<file path="src/rtl/cpu_pkg.sv">
// Shared CPU definitions: fetch-unit state encoding and default widths/addresses.
package cpu_pkg;

    localparam int unsigned ADDR_W_DEF     = 32;
    localparam int unsigned DATA_W_DEF     = 32;
    localparam logic [31:0] RESET_ADDR_DEF = 32'h0000_0000;
    localparam int unsigned PC_INC         = 4;

    typedef enum logic [2:0] {
        IDLE,
        FETCH,
        WAIT,
        HOLD,
        DRAIN
    } ifu_state_t;

endpackage

</file>
<file path="src/rtl/ifetch_unit.sv">
// Instruction fetch unit: one outstanding imem request, fetch PC ownership with
// redirect handling, and a registered valid/ready hand-off to decode.
module ifetch_unit
    import cpu_pkg::*;
#(
    parameter int unsigned ADDR_W     = ADDR_W_DEF,
    parameter int unsigned DATA_W     = DATA_W_DEF,
    parameter logic [ADDR_W-1:0] RESET_ADDR = ADDR_W'(RESET_ADDR_DEF)
) (
    input  logic              Clock,
    input  logic              Reset,
    input  logic              Redirect,
    input  logic [ADDR_W-1:0] Redirect_addr,
    output logic              Imem_req,
    output logic [ADDR_W-1:0] Imem_addr,
    input  logic              Imem_gnt,
    input  logic              Imem_rvalid,
    input  logic [DATA_W-1:0] Imem_rdata,
    output logic              Inst_valid,
    output logic [DATA_W-1:0] Inst_out,
    output logic [ADDR_W-1:0] Inst_pc,
    input  logic              Inst_ready
);

    ifu_state_t        state, state_n;
    logic [ADDR_W-1:0] fetch_pc, pc_n, redir_pc;
    logic              capture;

    // The request address is the fetch PC register itself, so it is registered by construction.
    assign Imem_addr = fetch_pc;
    assign redir_pc  = Redirect_addr & ~ADDR_W'(3);

    always_comb begin
        state_n = state;
        pc_n    = fetch_pc;
        capture = 1'b0;
        case (state)
            IDLE: begin
                state_n = FETCH;
                if (Redirect) pc_n = redir_pc;
            end
            FETCH: begin
                if (Redirect) pc_n = redir_pc;
                if (Imem_gnt) state_n = Redirect ? DRAIN : WAIT;
            end
            WAIT: begin
                if (Redirect) begin
                    pc_n    = redir_pc;
                    state_n = Imem_rvalid ? FETCH : DRAIN;
                end else if (Imem_rvalid) begin
                    capture = 1'b1;
                    pc_n    = fetch_pc + ADDR_W'(PC_INC);
                    state_n = HOLD;
                end
            end
            HOLD: begin
                if (Redirect) begin
                    pc_n    = redir_pc;
                    state_n = FETCH;
                end else if (Inst_ready) begin
                    state_n = FETCH;
                end
            end
            DRAIN: begin
                if (Redirect) pc_n = redir_pc;
                if (Imem_rvalid) state_n = FETCH;
            end
            default: state_n = IDLE;
        endcase
    end

    // Outputs are registered from the next state so req/valid line up with the state they describe.
    always_ff @(posedge Clock or negedge Reset) begin
        if (!Reset) begin
            state      <= IDLE;
            fetch_pc   <= RESET_ADDR;
            Imem_req   <= 1'b0;
            Inst_valid <= 1'b0;
            Inst_out   <= '0;
            Inst_pc    <= '0;
        end else begin
            state      <= state_n;
            fetch_pc   <= pc_n;
            Imem_req   <= (state_n == FETCH);
            Inst_valid <= (state_n == HOLD);
            if (capture) begin
                Inst_out <= Imem_rdata;
                Inst_pc  <= fetch_pc;
            end
        end
    end

endmodule

</file>
<file path="config.mk">
export PLATFORM = asap7
export DESIGN_NAME = ifetch_unit
export DESIGN_NICKNAME = d
export VERILOG_FILES = /design/src/rtl/cpu_pkg.sv /design/src/rtl/ifetch_unit.sv
export SDC_FILE = /design/constraint.sdc
export NUM_CORES = 1
export LEC_CHECK = 0
export BUFFER_PORTS_ARGS = -buffer_cell BUFx4_ASAP7_75t_R
export CAP_MARGIN = 25
export CORE_MARGIN = 0.5
export CORE_UTILIZATION = 48
export CORNER = TC
export CTS_BUF_LIST = BUFx8_ASAP7_75t_R
export DETAILED_ROUTE_END_ITERATION = 12
export PLACE_DENSITY = 0.76
export SLEW_MARGIN = 20
export SYNTH_ARGS = -nofsm -noshare
export SYNTH_HDL_FRONTEND = slang
export SYNTH_SLANG_ARGS = --single-unit
</file>
<file path="constraint.sdc">
# times in ps, capacitances in fF
create_clock -name Clock -period 380 [get_ports Clock]
set_clock_uncertainty 10 [all_clocks]
set_input_delay 0 -clock Clock [delete_from_list [all_inputs] [get_ports Clock]]
set_output_delay 0 -clock Clock [all_outputs]
set_load 0.5 [all_outputs]
</file>
<file path="asap7_excerpts/config.mk">
# Excerpt of asap7/config.mk
# A value set with ?= is a default, which the design's own settings replace.
export DONT_USE_CELLS          = *x1p*_ASAP7* *xp*_ASAP7*
export DONT_USE_CELLS          += SDF* ICG*
export IO_PLACER_H             ?= M4
export IO_PLACER_V             ?= M5
export MIN_ROUTING_LAYER       ?= M2
export MIN_CLK_ROUTING_LAYER   ?= M4
export MAX_ROUTING_LAYER       ?= M7
</file>
<file path="asap7_excerpts/tech.lef">
# Excerpt of asap7/lef/asap7_tech_1x_201209.lef
LAYER M2
  TYPE ROUTING ;
  DIRECTION HORIZONTAL ;
  WIDTH 0.018 ;
  PITCH 0.045 0.036 ;
END M2
LAYER M3
  TYPE ROUTING ;
  DIRECTION VERTICAL ;
  PITCH 0.036 ;
  WIDTH 0.018 ;
END M3
LAYER M4
  TYPE ROUTING ;
  DIRECTION HORIZONTAL ;
  PITCH 0.048 ;
  WIDTH 0.024 ;
END M4
LAYER M5
  TYPE ROUTING ;
  DIRECTION VERTICAL ;
  PITCH 0.048 ;
  WIDTH 0.024 ;
END M5
LAYER M6
  TYPE ROUTING ;
  DIRECTION HORIZONTAL ;
  PITCH 0.064 ;
  WIDTH 0.032 ;
END M6
LAYER M7
  TYPE ROUTING ;
  DIRECTION VERTICAL ;
  PITCH 0.064 ;
  WIDTH 0.032 ;
  TYPE ROUTING ;
  DIRECTION VERTICAL ;
END M7
# Excerpt of asap7/lef/asap7sc7p5t_28_R_1x_220121a.lef
SITE asap7sc7p5t
  CLASS CORE ;
  SIZE 0.054 BY 0.270 ;
END asap7sc7p5t
</file>
<file path="asap7_excerpts/setRC.tcl">
# Excerpt of asap7/setRC.tcl
# kohm/um and fF/um, for estimates until the routed wires are extracted.
set_layer_rc -layer M2 -resistance 4.62311E-02 -capacitance 1.84542E-01
set_layer_rc -layer M3 -resistance 3.63251E-02 -capacitance 1.53955E-01
set_layer_rc -layer M4 -resistance 2.03083E-02 -capacitance 1.89434E-01
set_layer_rc -layer M5 -resistance 1.93005E-02 -capacitance 1.71593E-01
set_layer_rc -layer M6 -resistance 1.18619E-02 -capacitance 1.76146E-01
set_layer_rc -layer M7 -resistance 1.25311E-02 -capacitance 1.47030E-01
set_wire_rc -signal -resistance 3.23151E-02 -capacitance 1.73323E-01
set_wire_rc -clock -resistance 5.13971E-02 -capacitance 1.44549E-01
</file>
<file path="asap7_excerpts/cells.lib">
/* Parts of the Liberty data used for synthesis and timing (excerpt, values as in the source). It
   holds, for a selection of cell families, the type with the most total area after synthesis of the
   first run. Some cells of the worst setup path after layout of the first run are included. Some of
   that path's arcs have their delay table, with only the index points near the path's slews and
   loads. Where several tables fit an arc's edges, the slowest sets its delay; tables that set no
   delay on this path are left out. Further tables are examples, with their first few index points
   only. All files have the units and conditions of the first. Other cells, attributes and tables
   are omitted. */
/* asap7/lib/NLDM/asap7sc7p5t_AO_RVT_TT_nldm_211120.lib.gz */
library (asap7sc7p5t_AO_RVT_TT_nldm_211120) {
  delay_model : table_lookup;
  capacitive_load_unit (1,ff);
  leakage_power_unit : "1pW";
  time_unit : "1ps";
  voltage_unit : "1V";
  input_threshold_pct_fall : 50;
  input_threshold_pct_rise : 50;
  nom_temperature : 25;
  nom_voltage : 0.7;
  output_threshold_pct_fall : 50;
  output_threshold_pct_rise : 50;
  slew_lower_threshold_pct_fall : 10;
  slew_lower_threshold_pct_rise : 10;
  slew_upper_threshold_pct_fall : 90;
  slew_upper_threshold_pct_rise : 90;
  operating_conditions (PVT_0P7V_25C) {
    process : 1;
    temperature : 25;
    voltage : 0.7;
  }
  lu_table_template (delay_template_7x7_x1) {
    variable_1 : input_net_transition;
    variable_2 : total_output_net_capacitance;
  }
  cell (AO21x1_ASAP7_75t_R) {
    area : 0.08748;
    leakage_power () {
      value : 121.333;
    }
    pin (Y) {
      direction : output;
      function : "(A1 * A2) + (B)";
    }
    pin (A1) {
      direction : input;
      capacitance : 0.556025;
    }
    pin (A2) {
      direction : input;
      capacitance : 0.57002;
    }
    pin (B) {
      direction : input;
      capacitance : 0.570737;
    }
  }
  cell (AOI22x1_ASAP7_75t_R) {
    area : 0.1458;
    pin (Y) {
      direction : output;
      function : "(!A1 * !B1) + (!A1 * !B2) + (!A2 * !B1) + (!A2 * !B2)";
      timing () {
        related_pin : "B1";
        timing_sense : negative_unate;
        timing_type : combinational;
        when : "(!A1 * !A2 * B2)";
        cell_fall (delay_template_7x7_x1) {
          index_1 ("5, 10");
          index_2 ("0.72, 1.44");
          values ( \
            "9.24024, 11.3362", \
            "10.4471, 12.5551" \
          );
        }
      }
    }
    pin (A1) {
      direction : input;
      capacitance : 1.07125;
    }
    pin (A2) {
      direction : input;
      capacitance : 1.20547;
    }
    pin (B1) {
      direction : input;
      capacitance : 0.977455;
    }
    pin (B2) {
      direction : input;
      capacitance : 1.12135;
    }
  }
}
/* asap7/lib/NLDM/asap7sc7p5t_INVBUF_RVT_TT_nldm_220122.lib.gz */
library (asap7sc7p5t_INVBUF_RVT_TT_nldm_211120) {
  lu_table_template (delay_template_7x7_x1) {
    variable_1 : input_net_transition;
    variable_2 : total_output_net_capacitance;
  }
  cell (BUFx2_ASAP7_75t_R) {
    area : 0.0729;
    leakage_power () {
      value : 136.426;
    }
    pin (Y) {
      direction : output;
      function : "A";
      timing () {
        related_pin : "A";
        timing_sense : positive_unate;
        timing_type : combinational;
        cell_rise (delay_template_7x7_x1) {
          index_1 ("20, 40");
          index_2 ("1.44, 2.88");
          values ( \
            "22.2077, 25.515", \
            "27.6291, 31.04" \
          );
        }
      }
    }
    pin (A) {
      direction : input;
      capacitance : 0.534279;
    }
  }
  cell (INVx1_ASAP7_75t_R) {
    area : 0.04374;
    leakage_power () {
      value : 51.1588;
    }
    pin (Y) {
      direction : output;
      function : "!A";
    }
    pin (A) {
      direction : input;
      capacitance : 0.619928;
    }
  }
}
/* asap7/lib/NLDM/asap7sc7p5t_OA_RVT_TT_nldm_211120.lib.gz */
library (asap7sc7p5t_OA_RVT_TT_nldm_211120) {
  lu_table_template (delay_template_7x7_x1) {
    variable_1 : input_net_transition;
    variable_2 : total_output_net_capacitance;
  }
  cell (OA21x2_ASAP7_75t_R) {
    area : 0.10206;
    leakage_power () {
      value : 177.822;
    }
    pin (Y) {
      direction : output;
      function : "(A1 * B) + (A2 * B)";
    }
    pin (A1) {
      direction : input;
      capacitance : 0.554684;
    }
    pin (A2) {
      direction : input;
      capacitance : 0.584891;
    }
    pin (B) {
      direction : input;
      capacitance : 0.572654;
    }
  }
  cell (OAI22x1_ASAP7_75t_R) {
    area : 0.1458;
    pin (Y) {
      direction : output;
      function : "(!A1 * !A2) + (!B1 * !B2)";
      timing () {
        related_pin : "B1";
        timing_sense : negative_unate;
        timing_type : combinational;
        when : "(A1 * A2 * !B2)";
        cell_rise (delay_template_7x7_x1) {
          index_1 ("20, 40");
          index_2 ("0.72, 1.44");
          values ( \
            "16.0716, 18.9829", \
            "20.0724, 23.5159" \
          );
        }
      }
    }
    pin (A1) {
      direction : input;
      capacitance : 1.07027;
    }
    pin (A2) {
      direction : input;
      capacitance : 1.2082;
    }
    pin (B1) {
      direction : input;
      capacitance : 0.978748;
    }
    pin (B2) {
      direction : input;
      capacitance : 1.12179;
    }
  }
}
/* asap7/lib/NLDM/asap7sc7p5t_SEQ_RVT_TT_nldm_220123.lib */
library (asap7sc7p5t_SEQ_RVT_TT_nldm_220123) {
  lu_table_template (delay_template_7x7) {
    variable_1 : input_net_transition;
    variable_2 : total_output_net_capacitance;
  }
  power_lut_template (passive_power_template_7x1) {
    variable_1 : input_transition_time;
  }
  cell (DFFASRHQNx1_ASAP7_75t_R) {
    area : 0.37908;
    leakage_power () {
      value : 288.555;
    }
    pin (QN) {
      direction : output;
      function : "IQN";
      timing () {
        related_pin : "CLK";
        timing_sense : non_unate;
        timing_type : rising_edge;
        cell_fall (delay_template_7x7) {
          index_1 ("10, 20, 40");
          index_2 ("2.88, 5.76");
          values ( \
            "68.9454, 82.3745", \
            "72.3062, 85.7377", \
            "77.9739, 91.4094" \
          );
        }
      }
    }
    pin (CLK) {
      direction : input;
      capacitance : 0.462899;
      internal_power () {
        when : "(!D * !RESETN * !SETN * !QN)";
        rise_power (passive_power_template_7x1) {
          index_1 ("5, 10, 20");
          values ( \
            "0.267014, 0.264108, 0.259228" \
          );
        }
      }
    }
    pin (D) {
      direction : input;
      capacitance : 0.561679;
    }
    pin (RESETN) {
      direction : input;
      capacitance : 0.73979;
    }
    pin (SETN) {
      direction : input;
      capacitance : 1.07945;
    }
    ff (IQN,IQNN) {
      clear : "!SETN";
      clocked_on : "CLK";
      next_state : "!D";
      preset : "!RESETN";
    }
  }
}
/* asap7/lib/NLDM/asap7sc7p5t_SIMPLE_RVT_TT_nldm_211120.lib.gz */
library (asap7sc7p5t_SIMPLE_RVT_TT_nldm_211120) {
  lu_table_template (delay_template_7x7_x1) {
    variable_1 : input_net_transition;
    variable_2 : total_output_net_capacitance;
  }
  cell (OR4x1_ASAP7_75t_R) {
    area : 0.10206;
    pin (Y) {
      direction : output;
      function : "(A) + (B) + (C) + (D)";
      timing () {
        related_pin : "C";
        timing_sense : positive_unate;
        timing_type : combinational;
        cell_fall (delay_template_7x7_x1) {
          index_1 ("40, 80, 160");
          index_2 ("1.44, 2.88, 5.76");
          values ( \
            "46.9748, 53.553, 64.5761", \
            "53.1594, 59.9944, 71.2785", \
            "62.252, 69.3914, 80.9664" \
          );
        }
      }
    }
    pin (A) {
      direction : input;
      capacitance : 0.596175;
    }
    pin (B) {
      direction : input;
      capacitance : 0.551855;
    }
    pin (C) {
      direction : input;
      capacitance : 0.547777;
    }
    pin (D) {
      direction : input;
      capacitance : 0.567232;
    }
  }
}
</file>
* Cells and area after synthesis of the first run, for the excerpt's cell types
Cells by type:
- DFFASRHQNx1 | count 97, area of all instances 36.771 um^2
- AO21x1 | count 92, area of all instances 8.048 um^2
- INVx1 | count 102, area of all instances 4.461 um^2
- OA21x2 | count 39, area of all instances 3.980 um^2
- BUFx2 | count 46, area of all instances 3.353 um^2
- AOI22x1 | count 17, area of all instances 2.479 um^2
- OAI22x1 | count 9, area of all instances 1.312 um^2
- OR4x1 | count 12, area of all instances 1.225 um^2
- types not in the excerpt (21) | count 140, area of all instances 13.880 um^2
- total | count 554, area of all instances 75.510 um^2

* Worst setup path after layout of the first run, arc by arc
Extracted parasitics: loads include the wires, and delays are computed at the effective capacitance, not at the whole load.
Start of the path: path type register to register, launch clock arrival 55.6 ps
Arc by arc:
- DFFASRHQNx1 | timing arc CLK -> QN, edge in and out rise -> fall, input wire delay 0.0 ps, input transition 20.0 ps, fanout 4, load 3.66 fF, arc delay 75.7 ps, arrival at the output 131.3 ps
- OR4x1 | timing arc C -> Y, edge in and out fall -> fall, input wire delay 0.5 ps, input transition 44.6 ps, fanout 5, load 3.90 fF, arc delay 58.0 ps, arrival at the output 189.9 ps
- OR4x1 | timing arc B -> Y, edge in and out fall -> fall, input wire delay 0.3 ps, input transition 37.1 ps, fanout 10, load 8.69 fF, arc delay 71.9 ps, arrival at the output 262.1 ps
- OR4x1 | timing arc D -> Y, edge in and out fall -> fall, input wire delay 2.8 ps, input transition 71.9 ps, fanout 2, load 2.52 fF, arc delay 55.9 ps, arrival at the output 320.8 ps
- OAI22x1 | timing arc B1 -> Y, edge in and out fall -> rise, input wire delay 0.3 ps, input transition 28.9 ps, fanout 1, load 0.66 fF, arc delay 17.6 ps, arrival at the output 338.7 ps
- BUFx2 | timing arc A -> Y, edge in and out rise -> rise, input wire delay 0.1 ps, input transition 29.3 ps, fanout 1, load 1.04 fF, arc delay 23.8 ps, arrival at the output 362.5 ps
- AOI22x1 | timing arc B1 -> Y, edge in and out rise -> fall, input wire delay 0.1 ps, input transition 9.4 ps, fanout 1, load 0.69 fF, arc delay 10.2 ps, arrival at the output 372.8 ps
End of the path: arrival time 372.9 ps, data required time 417.0 ps, setup slack 44.1 ps

==> impl_metrics.env, run 1 <==
export IMPL_status="finished clean"
export IMPL_cts_resized=0
export IMPL_rsz0062_at_grt="false"
export IMPL_die_area_um2=183
export IMPL_reg2reg_from="Imem_addr[12]"
export IMPL_wl_m4_um=165
export IMPL_drtIter0Drc=155
export IMPL_clock_sinks=97
export IMPL_cpMostUsedCell="OR4x1"
export IMPL_fillers=789
export IMPL_wl_per_cell_um=1.85
export IMPL_fin_crit_sh_pct=88.4
export IMPL_pre_cts_ws_ps=52.6
export IMPL_cp_slowest_cell="DFFASRHQNx1"
export IMPL_clock_root_buffer="BUFx8"
export IMPL_synth_simple_area_share_pct=13.7
export IMPL_hold_depth=5
export IMPL_num_rows=46
export IMPL_grt_overflow=0
export IMPL_ys_seq_area_share_pct=48.7
export IMPL_nNetsFinal=1006
export IMPL_cts_hold_buf=137
export IMPL_initial_core_util_pct=48.7
export IMPL_routabilityCongestion=0.582
export IMPL_ff2ff_path_depth=6
export IMPL_min_from="Redirect_addr[20]"
export IMPL_ys_warn_count=1
export IMPL_finalSetupTns_ps=0
export IMPL_worstSetupPathType="reg -> reg"
export IMPL_rr_endpoint="Imem_addr[25]"
export IMPL_cts_reportedPaths_clkPinSlew_ps=20
export IMPL_die_w_um=13.5
export IMPL_ir_drop_mv=3.77
export IMPL_p_per_area_nw_per_um2=14100
export IMPL_cpPeakStageDelay_ps=76
export IMPL_syn_area_um2=75.5
export IMPL_area_growth_pct=45.6
export IMPL_postCtsSetupBuffers=0
export IMPL_cts_tree="built"
export IMPL_first_global_vias=6443
export IMPL_avgViaCountPerCell=6.66
export IMPL_min_to="Imem_addr[20]"
export IMPL_synth_cell_types=29
export IMPL_final_util_pct=71.0
export IMPL_wl_m3_um=1030
export IMPL_synthAdderAreaFrac_pct=0
export IMPL_grt_max_degree=95
export IMPL_ys_ff_latch=97
export IMPL_setup_viol=0
export IMPL_drt_pass1_iter_count=4
export IMPL_timing_final_hold_violations=0
export IMPL_pin_count=168
export IMPL_crit_path_cell_trace="OR4x1 > OR4x1 > OR4x1 > OAI22x1 > BUFx2 > AOI22x1"
export IMPL_worstPathRequired_ps=417
export IMPL_p_leak_nw=82.5
export IMPL_clock_latency_ps=56
export IMPL_finalPower_mw=1.55
export IMPL_wl_um=1910
export IMPL_drive_above_1_share_pct=43.5
export IMPL_portBuffers=161
export IMPL_stdcell_area_um2=110
export IMPL_max_slew_worst_pin_slew_ps=214
export IMPL_rrSetupSlack_ps=44
export IMPL_die_h_um=13.5
export IMPL_cts_htree_levels=3
export IMPL_synth_compound_area_share_pct=26.8
export IMPL_numCtsBuffers=9
export IMPL_slew_violations=0
export IMPL_dpl_hpwl_um=1250
export IMPL_grt_pass1_wl_um=2990
export IMPL_wl_m2_um=617
export IMPL_cap_violations=0
export IMPL_final_antenna_net_count=0
export IMPL_diodes=0
export IMPL_drc=0
export IMPL_crit_fanout=10
export IMPL_cp_end_kind="flip-flop"
export IMPL_vias=6879
export IMPL_syn_inst=554
export IMPL_setup_slack_ps=44.1
export IMPL_postSynthAreaPerCell_um2=0.136
export IMPL_clock_path_buffers=2
export IMPL_slew_headroom_pct=33.1
export IMPL_cp_arrival_ps=373
export IMPL_post_dp_cell_area_um2=96.9
export IMPL_fmax_mhz=2980
export IMPL_cp_start_kind="flip-flop"
export IMPL_min_period_ps=336
export IMPL_hp_class="in -> reg"
export IMPL_synth_flop_cell="DFFASRHQNx1"
export IMPL_synth_xor_area_share_pct=0
export IMPL_synth_comb_area_leader="compound AO/OA/AOI/OAI gates"
export IMPL_grt_total_usage_pct=12.8
export IMPL_core_area_um2=155
export IMPL_async_flop_share_pct=100
-- cell usage in the layout (no fill, tap or decap), types with 7 or more instances in the layout --
cell and n:
OR2x2 15, TIEHIx1 97, BUFx3 16, OAI21x1 16, OAI22x1 9, BUFx4 161
OA211x2 7, AOI22x1 17, OA21x2 39, BUFx8 10, INVx1 102, OR4x1 12
OR3x1 26, BUFx2 140, AND2x2 8, DFFASRHQNx1 97, AND3x1 37, AO21x1 92
-- layout make-up --
class | instances | area (um2) | area share (%)
Clock inverter | 6 | 0.510 | 0.464
Timing Repair Buffer | 320 | 28.8 | 26.2
Inverter | 102 | 4.46 | 4.06
Sequential cell | 97 | 36.8 | 33.4
Multi-Input combinational cell | 305 | 30.5 | 27.8
Tie cell | 101 | 4.42 | 4.02
Tap cell | 92 | 2.68 | 2.44
Clock buffer | 10 | 1.75 | 1.59
-- worst max path at each step --
stage,startpoint,endpoint,slack (ps),cells after the start
after floorplan,Imem_addr[5],Imem_addr[22],54,7
after global placement,Imem_addr[5],Imem_addr[22],56,5
after detailed placement,Imem_addr[12],Imem_addr[22],53,5
after CTS,Imem_addr[5],Imem_addr[21],50,7
after global routing,state[0],Inst_out[5],36,5
final,Imem_addr[12],Imem_addr[25],44,6
-- cells in the mapped netlist, types with 4 or more instances --
cell type	instances	area (um2)
BUFx2	46	3.35
NOR2x1	4	0.350
OA211x2	7	0.816
OAI21x1	16	1.87
AOI22x1	17	2.48
OR4x1	12	1.22
AO21x1	92	8.05
DFFASRHQNx1	97	36.8
AND2x2	8	0.700
AND3x1	37	3.24
INVx1	102	4.46
OR5x1	5	0.583
OR2x2	15	1.31
OR3x1	26	2.27
OAI22x1	9	1.31
OA21x2	39	3.98
-- flip-flops by register name, summed over array words and instances (netlist names) --
name / count
Inst_valid: 1
Imem_req: 1
state: 3
Inst_pc: 30
Inst_out: 32
Imem_addr: 30
-- stage by stage --
step | cells | hold WS, ps
2_1_floorplan | 653 | -31.2
3_3_place_gp | 875 | 17.1
3_5_place_dp | 875 | 17.0
4_1_cts | 1028 | 0.0113
5_1_grt | 1033 | 0.167
6_report | 1033 | 1.40
-- per-layer routing --
metal	track usage (%)	up-vias	share of wire [%]
M2	27.9	3710	32
M6	0	0	0
M5	4.40	0	5.0
M4	2.10	134	8.6
M3	27.8	515	54
M7	0	-	0
M1	-	2520	-
-- kinds of logic after synthesis --
kind of cell,count (synthesis)
other,2
AND/OR/NAND/NOR,113
flip-flops,97
AO/OA/AOI/OAI,192
buffers and inverters,150
-- critical path, delay by kind of cell (launching register included) --
kind | cells | cell delay [ps]
AOI/OAI and AO/OA | 2 | 28
buffers and inverters | 1 | 24
DFF | 1 | 76
and+or+nand+nor | 3 | 186
-- power by group --
group          switching [mW]  total (mW)  internal, mW
Combinational           0.307       0.762         0.455
Clock                   0.112       0.209        0.0973
Sequential             0.0886       0.576         0.487
Total                   0.507        1.55          1.04
Power figures use the tool's default switching activity.
==> run 2: changes to the inputs <==
--- a/config.mk
+++ b/config.mk
@@ -7,6 +7,7 @@
 export LEC_CHECK = 0
 export BUFFER_PORTS_ARGS = -buffer_cell BUFx4_ASAP7_75t_R
 export CAP_MARGIN = 25
+export CORE_ASPECT_RATIO = 0.9
 export CORE_MARGIN = 0.5
 export CORE_UTILIZATION = 48
 export CORNER = TC
==> impl_metrics.env, run 2 (synthesis gave the netlist of run 1 again) <==
export IMPL_die_h_um=12.9
export IMPL_die_w_um=14.2
export IMPL_wl_m4_um=221
export IMPL_clock_sinks=97
export IMPL_wl_um=1930
export IMPL_area_growth_pct=48.1
export IMPL_drive_above_1_share_pct=44.6
export IMPL_post_dp_cell_area_um2=96.4
export IMPL_cp_start_kind="flip-flop"
export IMPL_rsz0062_at_grt="false"
export IMPL_die_area_um2=183
export IMPL_cts_tree="built"
export IMPL_p_leak_nw=85.8
export IMPL_stdcell_area_um2=112
export IMPL_wl_per_cell_um=1.84
export IMPL_ff2ff_path_depth=6
export IMPL_min_period_ps=347
export IMPL_drc=0
export IMPL_grt_overflow=0
export IMPL_worstPathRequired_ps=407
export IMPL_postCtsSetupBuffers=0
export IMPL_cts_reportedPaths_clkPinSlew_ps=20
export IMPL_wl_m2_um=625
export IMPL_cpPeakStageDelay_ps=81
export IMPL_wl_m3_um=987
export IMPL_hold_depth=5
export IMPL_fillers=719
export IMPL_grt_total_usage_pct=13.2
export IMPL_cap_violations=0
export IMPL_crit_path_cell_trace="INVx1 > AND4x1 > BUFx10 > AND3x1 > AO21x1 > AO22x1"
export IMPL_multi_input_comb_area_um2=30.5
export IMPL_routabilityCongestion=0.581
export IMPL_status="finished clean"
export IMPL_vias=6878
export IMPL_final_antenna_net_count=0
export IMPL_cp_arrival_ps=374
export IMPL_cp_slowest_cell="DFFASRHQNx1"
export IMPL_numCtsBuffers=9
export IMPL_final_cell_mix="BUFx2 (165), BUFx4 (161), INVx1 (102)"
export IMPL_p_per_area_nw_per_um2=13900
export IMPL_portBuffers=161
export IMPL_grt_max_degree=88
export IMPL_pin_count=168
export IMPL_initial_core_util_pct=49.4
export IMPL_first_global_vias=6650
export IMPL_min_to="state[2]"
export IMPL_reg2reg_from="state[1]"
export IMPL_fmax_mhz=2880
export IMPL_worst_path_buf_inv=2
export IMPL_crit_fanout=71
export IMPL_clock_path_buffers=2
export IMPL_ir_drop_mv=5.68
export IMPL_diodes=0
export IMPL_finalPower_mw=1.55
export IMPL_finalSetupTns_ps=0
export IMPL_rrSetupSlack_ps=33
export IMPL_avgViaCountPerCell=6.57
export IMPL_timing_final_hold_violations=0
export IMPL_cp_end_kind="flip-flop"
export IMPL_num_rows=43
export IMPL_max_slew_worst_pin_slew_ps=126
export IMPL_fin_crit_sh_pct=91.2
export IMPL_min_from="Imem_gnt"
export IMPL_hp_class="in -> reg"
export IMPL_clock_root_buffer="BUFx8"
export IMPL_core_area_um2=153
export IMPL_grt_pass1_wl_um=3110
export IMPL_hold_ws_ps=1.22
export IMPL_pre_cts_ws_ps=50.4
export IMPL_cts_htree_levels=3
export IMPL_layout_commonest_cell="BUFx2"
export IMPL_setup_slack_ps=33.3
export IMPL_critPathTopFamily="simple AND/OR/NAND/NOR gates"
export IMPL_slew_violations=0
export IMPL_rr_endpoint="Imem_addr[3]"
export IMPL_clock_latency_ps=56
export IMPL_slew_headroom_pct=60.7
export IMPL_drtIter0Drc=178
export IMPL_seqCellArea_um2=36.8
export IMPL_dpl_hpwl_um=1210
export IMPL_regMostFlops="Inst_out"
export IMPL_nNetsFinal=1026
export IMPL_drt_pass1_iter_count=4
export IMPL_largest_reg_flops=32
export IMPL_setup_viol=0
export IMPL_worstSetupPathType="reg -> reg"
-- run 2: changes by cell type in the layout (fill, tap and decap cells not counted), sizes merged --
cell	change
BUF	+20
INV	-1
CKINVDC	+1
-- run 2: repair_timing --
action | CTS | global route
resized for setup | 0 | 0
endpoints found under the setup margin | 0 | 0
hold buffers | 162 | 3
hold endpoints to repair | 162 | 53
-- run 2: per-layer routing --
layer	global-route usage, %	vias up
M7	0	-
M6	0	0
M5	4.76	2
M4	2.98	132
M3	27.4	563
M2	29.6	3621
M1	-	2560
-- run 2: layout make-up --
class	count	area share (%)
multi-input cells	305	27.3
tie cells	101	3.95
well taps	86	2.24
inverters	102	3.99
clock buffers	10	1.56
repair buffers	340	27.3
clock inverters	6	0.730
flip-flops and latches	97	32.9
-- run 2: metrics by stage --
| stage | util, % | instances |
|---|---|---|
| 6_report | 73.1 | 1047 |
| 5_1_grt | 73.1 | 1047 |
| 4_1_cts | 72.4 | 1042 |
| 3_5_place_dp | 63.0 | 864 |
| 3_3_place_gp | 63.0 | 864 |
| 2_1_floorplan | - | 653 |
-- run 2: how the worst max path moves through the flow --
stage,slack [ps],startpoint,to,depth (start not counted)
2_1_floorplan,54,Imem_addr[5],Imem_addr[22],7
3_3_place_gp,51,Imem_addr[5],Imem_addr[17],6
3_5_place_dp,50,Imem_addr[5],Imem_addr[22],5
4_1_cts,50,Imem_addr[5],Imem_addr[22],5
5_1_grt,36,state[0],Imem_addr[25],7
6_report,33,state[1],Imem_addr[3],6
-- run 2: tightest hold or removal path, stage by stage --
cell and delay [ps]:
BUFx4 22, NAND2x1 13, OR2x2 22, OAI21x1 7
AO32x1 18
-- run 2: power breakdown --
part	switching, mW	total (mW)	internal [mW]
Clock	0.115	0.215	0.0995
Combinational	0.307	0.762	0.456
Sequential	0.0897	0.577	0.487
Total	0.512	1.55	1.04
==> run 3: changes to the inputs <==
--- a/config.mk
+++ b/config.mk
@@ -8,11 +8,12 @@
 export BUFFER_PORTS_ARGS = -buffer_cell BUFx4_ASAP7_75t_R
 export CAP_MARGIN = 25
 export CORE_ASPECT_RATIO = 0.9
-export CORE_MARGIN = 0.5
+export CORE_MARGIN = 3
 export CORE_UTILIZATION = 48
 export CORNER = TC
 export CTS_BUF_LIST = BUFx8_ASAP7_75t_R
 export DETAILED_ROUTE_END_ITERATION = 12
+export GPL_TIMING_DRIVEN = 0
 export PLACE_DENSITY = 0.76
 export SLEW_MARGIN = 20
 export SYNTH_ARGS = -nofsm -noshare
==> impl_metrics.env, run 3 (synthesis gave the netlist of run 1 again) <==
export IMPL_status="finished clean"
export IMPL_worstSetupPathType="reg -> reg"
export IMPL_initial_core_util_pct=49.4
export IMPL_seqCellArea_um2=36.8
export IMPL_crit_end="Imem_addr[29]"
export IMPL_fmax_mhz=2820
export IMPL_cp_num_cells=8
export IMPL_multi_input_comb_area_um2=30.5
export IMPL_wl_m2_um=790
export IMPL_numPlacedInstances=900
export IMPL_setup_viol=0
export IMPL_timing_final_hold_violations=0
export IMPL_vias=7080
export IMPL_num_rows=43
export IMPL_wl_per_cell_um=2.27
export IMPL_die_w_um=19.2
export IMPL_drt_pass1_iter_count=4
export IMPL_rsz0062_at_grt="false"
export IMPL_nNetsFinal=1042
export IMPL_max_slew_worst_pin_slew_ps=81.1
export IMPL_clock_root_buffer="BUFx8"
export IMPL_crit_path_cell_trace="OR5x1 > BUFx6f > OR4x1 > BUFx6f > OR2x6 > OA211x2 > AOI211x1 > BUFx2"
export IMPL_cts_tree="built"
export IMPL_drtIter0Drc=151
export IMPL_pin_count=168
export IMPL_ff2ff_path_depth=8
export IMPL_numCtsBuffers=9
export IMPL_portBuffers=161
export IMPL_drc=0
export IMPL_postCtsSetupBuffers=0
export IMPL_cpPeakStageDelay_ps=78
export IMPL_final_antenna_net_count=0
export IMPL_crit_fanout=10
export IMPL_rrSetupSlack_ps=26
export IMPL_fin_cells=1062
export IMPL_critPathTopFamily="simple AND/OR/NAND/NOR gates"
export IMPL_p_per_area_nw_per_um2=14000
export IMPL_core_area_um2=153
export IMPL_wl_um=2410
export IMPL_regMostFlops="Inst_out"
export IMPL_cp_slowest_cell="DFFASRHQNx1"
export IMPL_grt_max_degree=97
export IMPL_avgViaCountPerCell=6.67
export IMPL_clock_sinks=97
export IMPL_wl_m4_um=300
export IMPL_fillers=752
export IMPL_drive_above_1_share_pct=45.3
export IMPL_layout_commonest_cell="BUFx2"
export IMPL_slew_headroom_pct=74.7
export IMPL_dpl_hpwl_um=1810
export IMPL_min_period_ps=354
export IMPL_cp_start_kind="flip-flop"
export IMPL_cts_reportedPaths_clkPinSlew_ps=18
export IMPL_routabilityCongestion=0.582
export IMPL_p_leak_nw=86.1
export IMPL_grt_overflow=0
export IMPL_cts_hold_buf=141
export IMPL_grt_total_usage_pct=8.22
export IMPL_hp_class="in -> reg"
export IMPL_rr_endpoint="Imem_addr[29]"
export IMPL_first_global_vias=6472
export IMPL_slew_violations=0
export IMPL_cap_violations=0
export IMPL_cp_arrival_ps=383
export IMPL_worst_path_buf_inv=3
export IMPL_cts_resized=0
export IMPL_grt_pass1_wl_um=3590
export IMPL_finalSetupTns_ps=0
export IMPL_area_growth_pct=48.9
export IMPL_crit_start="Imem_addr[5]"
export IMPL_ir_drop_mv=6.26
export IMPL_wl_m3_um=1120
export IMPL_diodes=0
export IMPL_cts_htree_levels=3
export IMPL_clock_latency_ps=56
export IMPL_fin_crit_sh_pct=93.2
export IMPL_reg2reg_from="Imem_addr[5]"
export IMPL_die_h_um=17.9
export IMPL_clock_path_buffers=2
export IMPL_final_cell_mix="BUFx2 (191), BUFx4 (161), INVx1 (104)"
export IMPL_cpMostUsedCell="BUFx6f"
export IMPL_worstPathRequired_ps=409
export IMPL_largest_reg_flops=32
export IMPL_cp_end_kind="flip-flop"
export IMPL_die_area_um2=344
## run 3: cell count changes in the layout (fill, tap and decap cells not counted)
cell,before,now
BUFx10,1,0
BUFx2,165,191
BUFx3,10,0
BUFx6f,1,2
BUFx8,10,11
CKINVDCx5p33,1,0
INVx1,102,104
INVx4,0,1
INVx5,3,0
INVx6,1,0
## run 3: report_power, final
group          switching (mW)  leakage [nW]  total, mW  internal, mW
Combinational           0.334          66.5      0.801         0.467
Sequential             0.0821          16.7      0.570         0.488
Clock                   0.101          2.86      0.202         0.102
Total                   0.516          86.1       1.57          1.06
## run 3: layout make-up
cell class,count,share of cell area [%]
Tap cell,86,2.23
Tie cell,101,3.93
Sequential cell,97,32.7
Clock buffer,11,1.71
Buffer,48,3.24
Clock inverter,4,0.221
Timing Repair Buffer,308,24.8
Multi-Input combinational cell,305,27.2
Inverter,102,3.97
## run 3: worst min-delay path, stage by stage
cell and delay, ps:
BUFx2 15, BUFx4 24, BUFx2 19, OAI22x1 12
AOI22x1 11
## run 3: per-layer routing
metal  global-route usage [%]  vias to the layer above
M7                          0                        -
M6                          0                        2
M5                       4.06                        2
M4                       2.96                      142
M3                       16.0                      649
M2                       17.2                     3694
M1                          -                     2591
## run 3: stage by stage
step	utilization [%]	hold slack (ps)	area, um2	total power, mW	setup WS, ps
floorplan	-	-31.2	79.8	0.997	53.6
global placement	64.6	17.6	98.8	1.33	43.5
detailed placement	64.6	18.1	98.8	1.34	36.7
CTS	72.7	0.322	111	1.58	28.8
global route	73.5	0.0843	112	1.63	18.5
finish	73.5	2.06	112	1.57	26.0
## run 3: worst min path at each step
stage	slack (ps)	depth (start not counted)	startpoint	to
2_1_floorplan	-31	0	Reset	Imem_addr[10]
3_3_place_gp	18	2	Redirect	state[1]
3_5_place_dp	18	2	Redirect	state[1]
4_1_cts	0.3	5	Redirect_addr[22]	Imem_addr[22]
5_1_grt	0.08	4	Redirect_addr[4]	Imem_addr[4]
6_report	2	5	Redirect_addr[22]	Imem_addr[22]
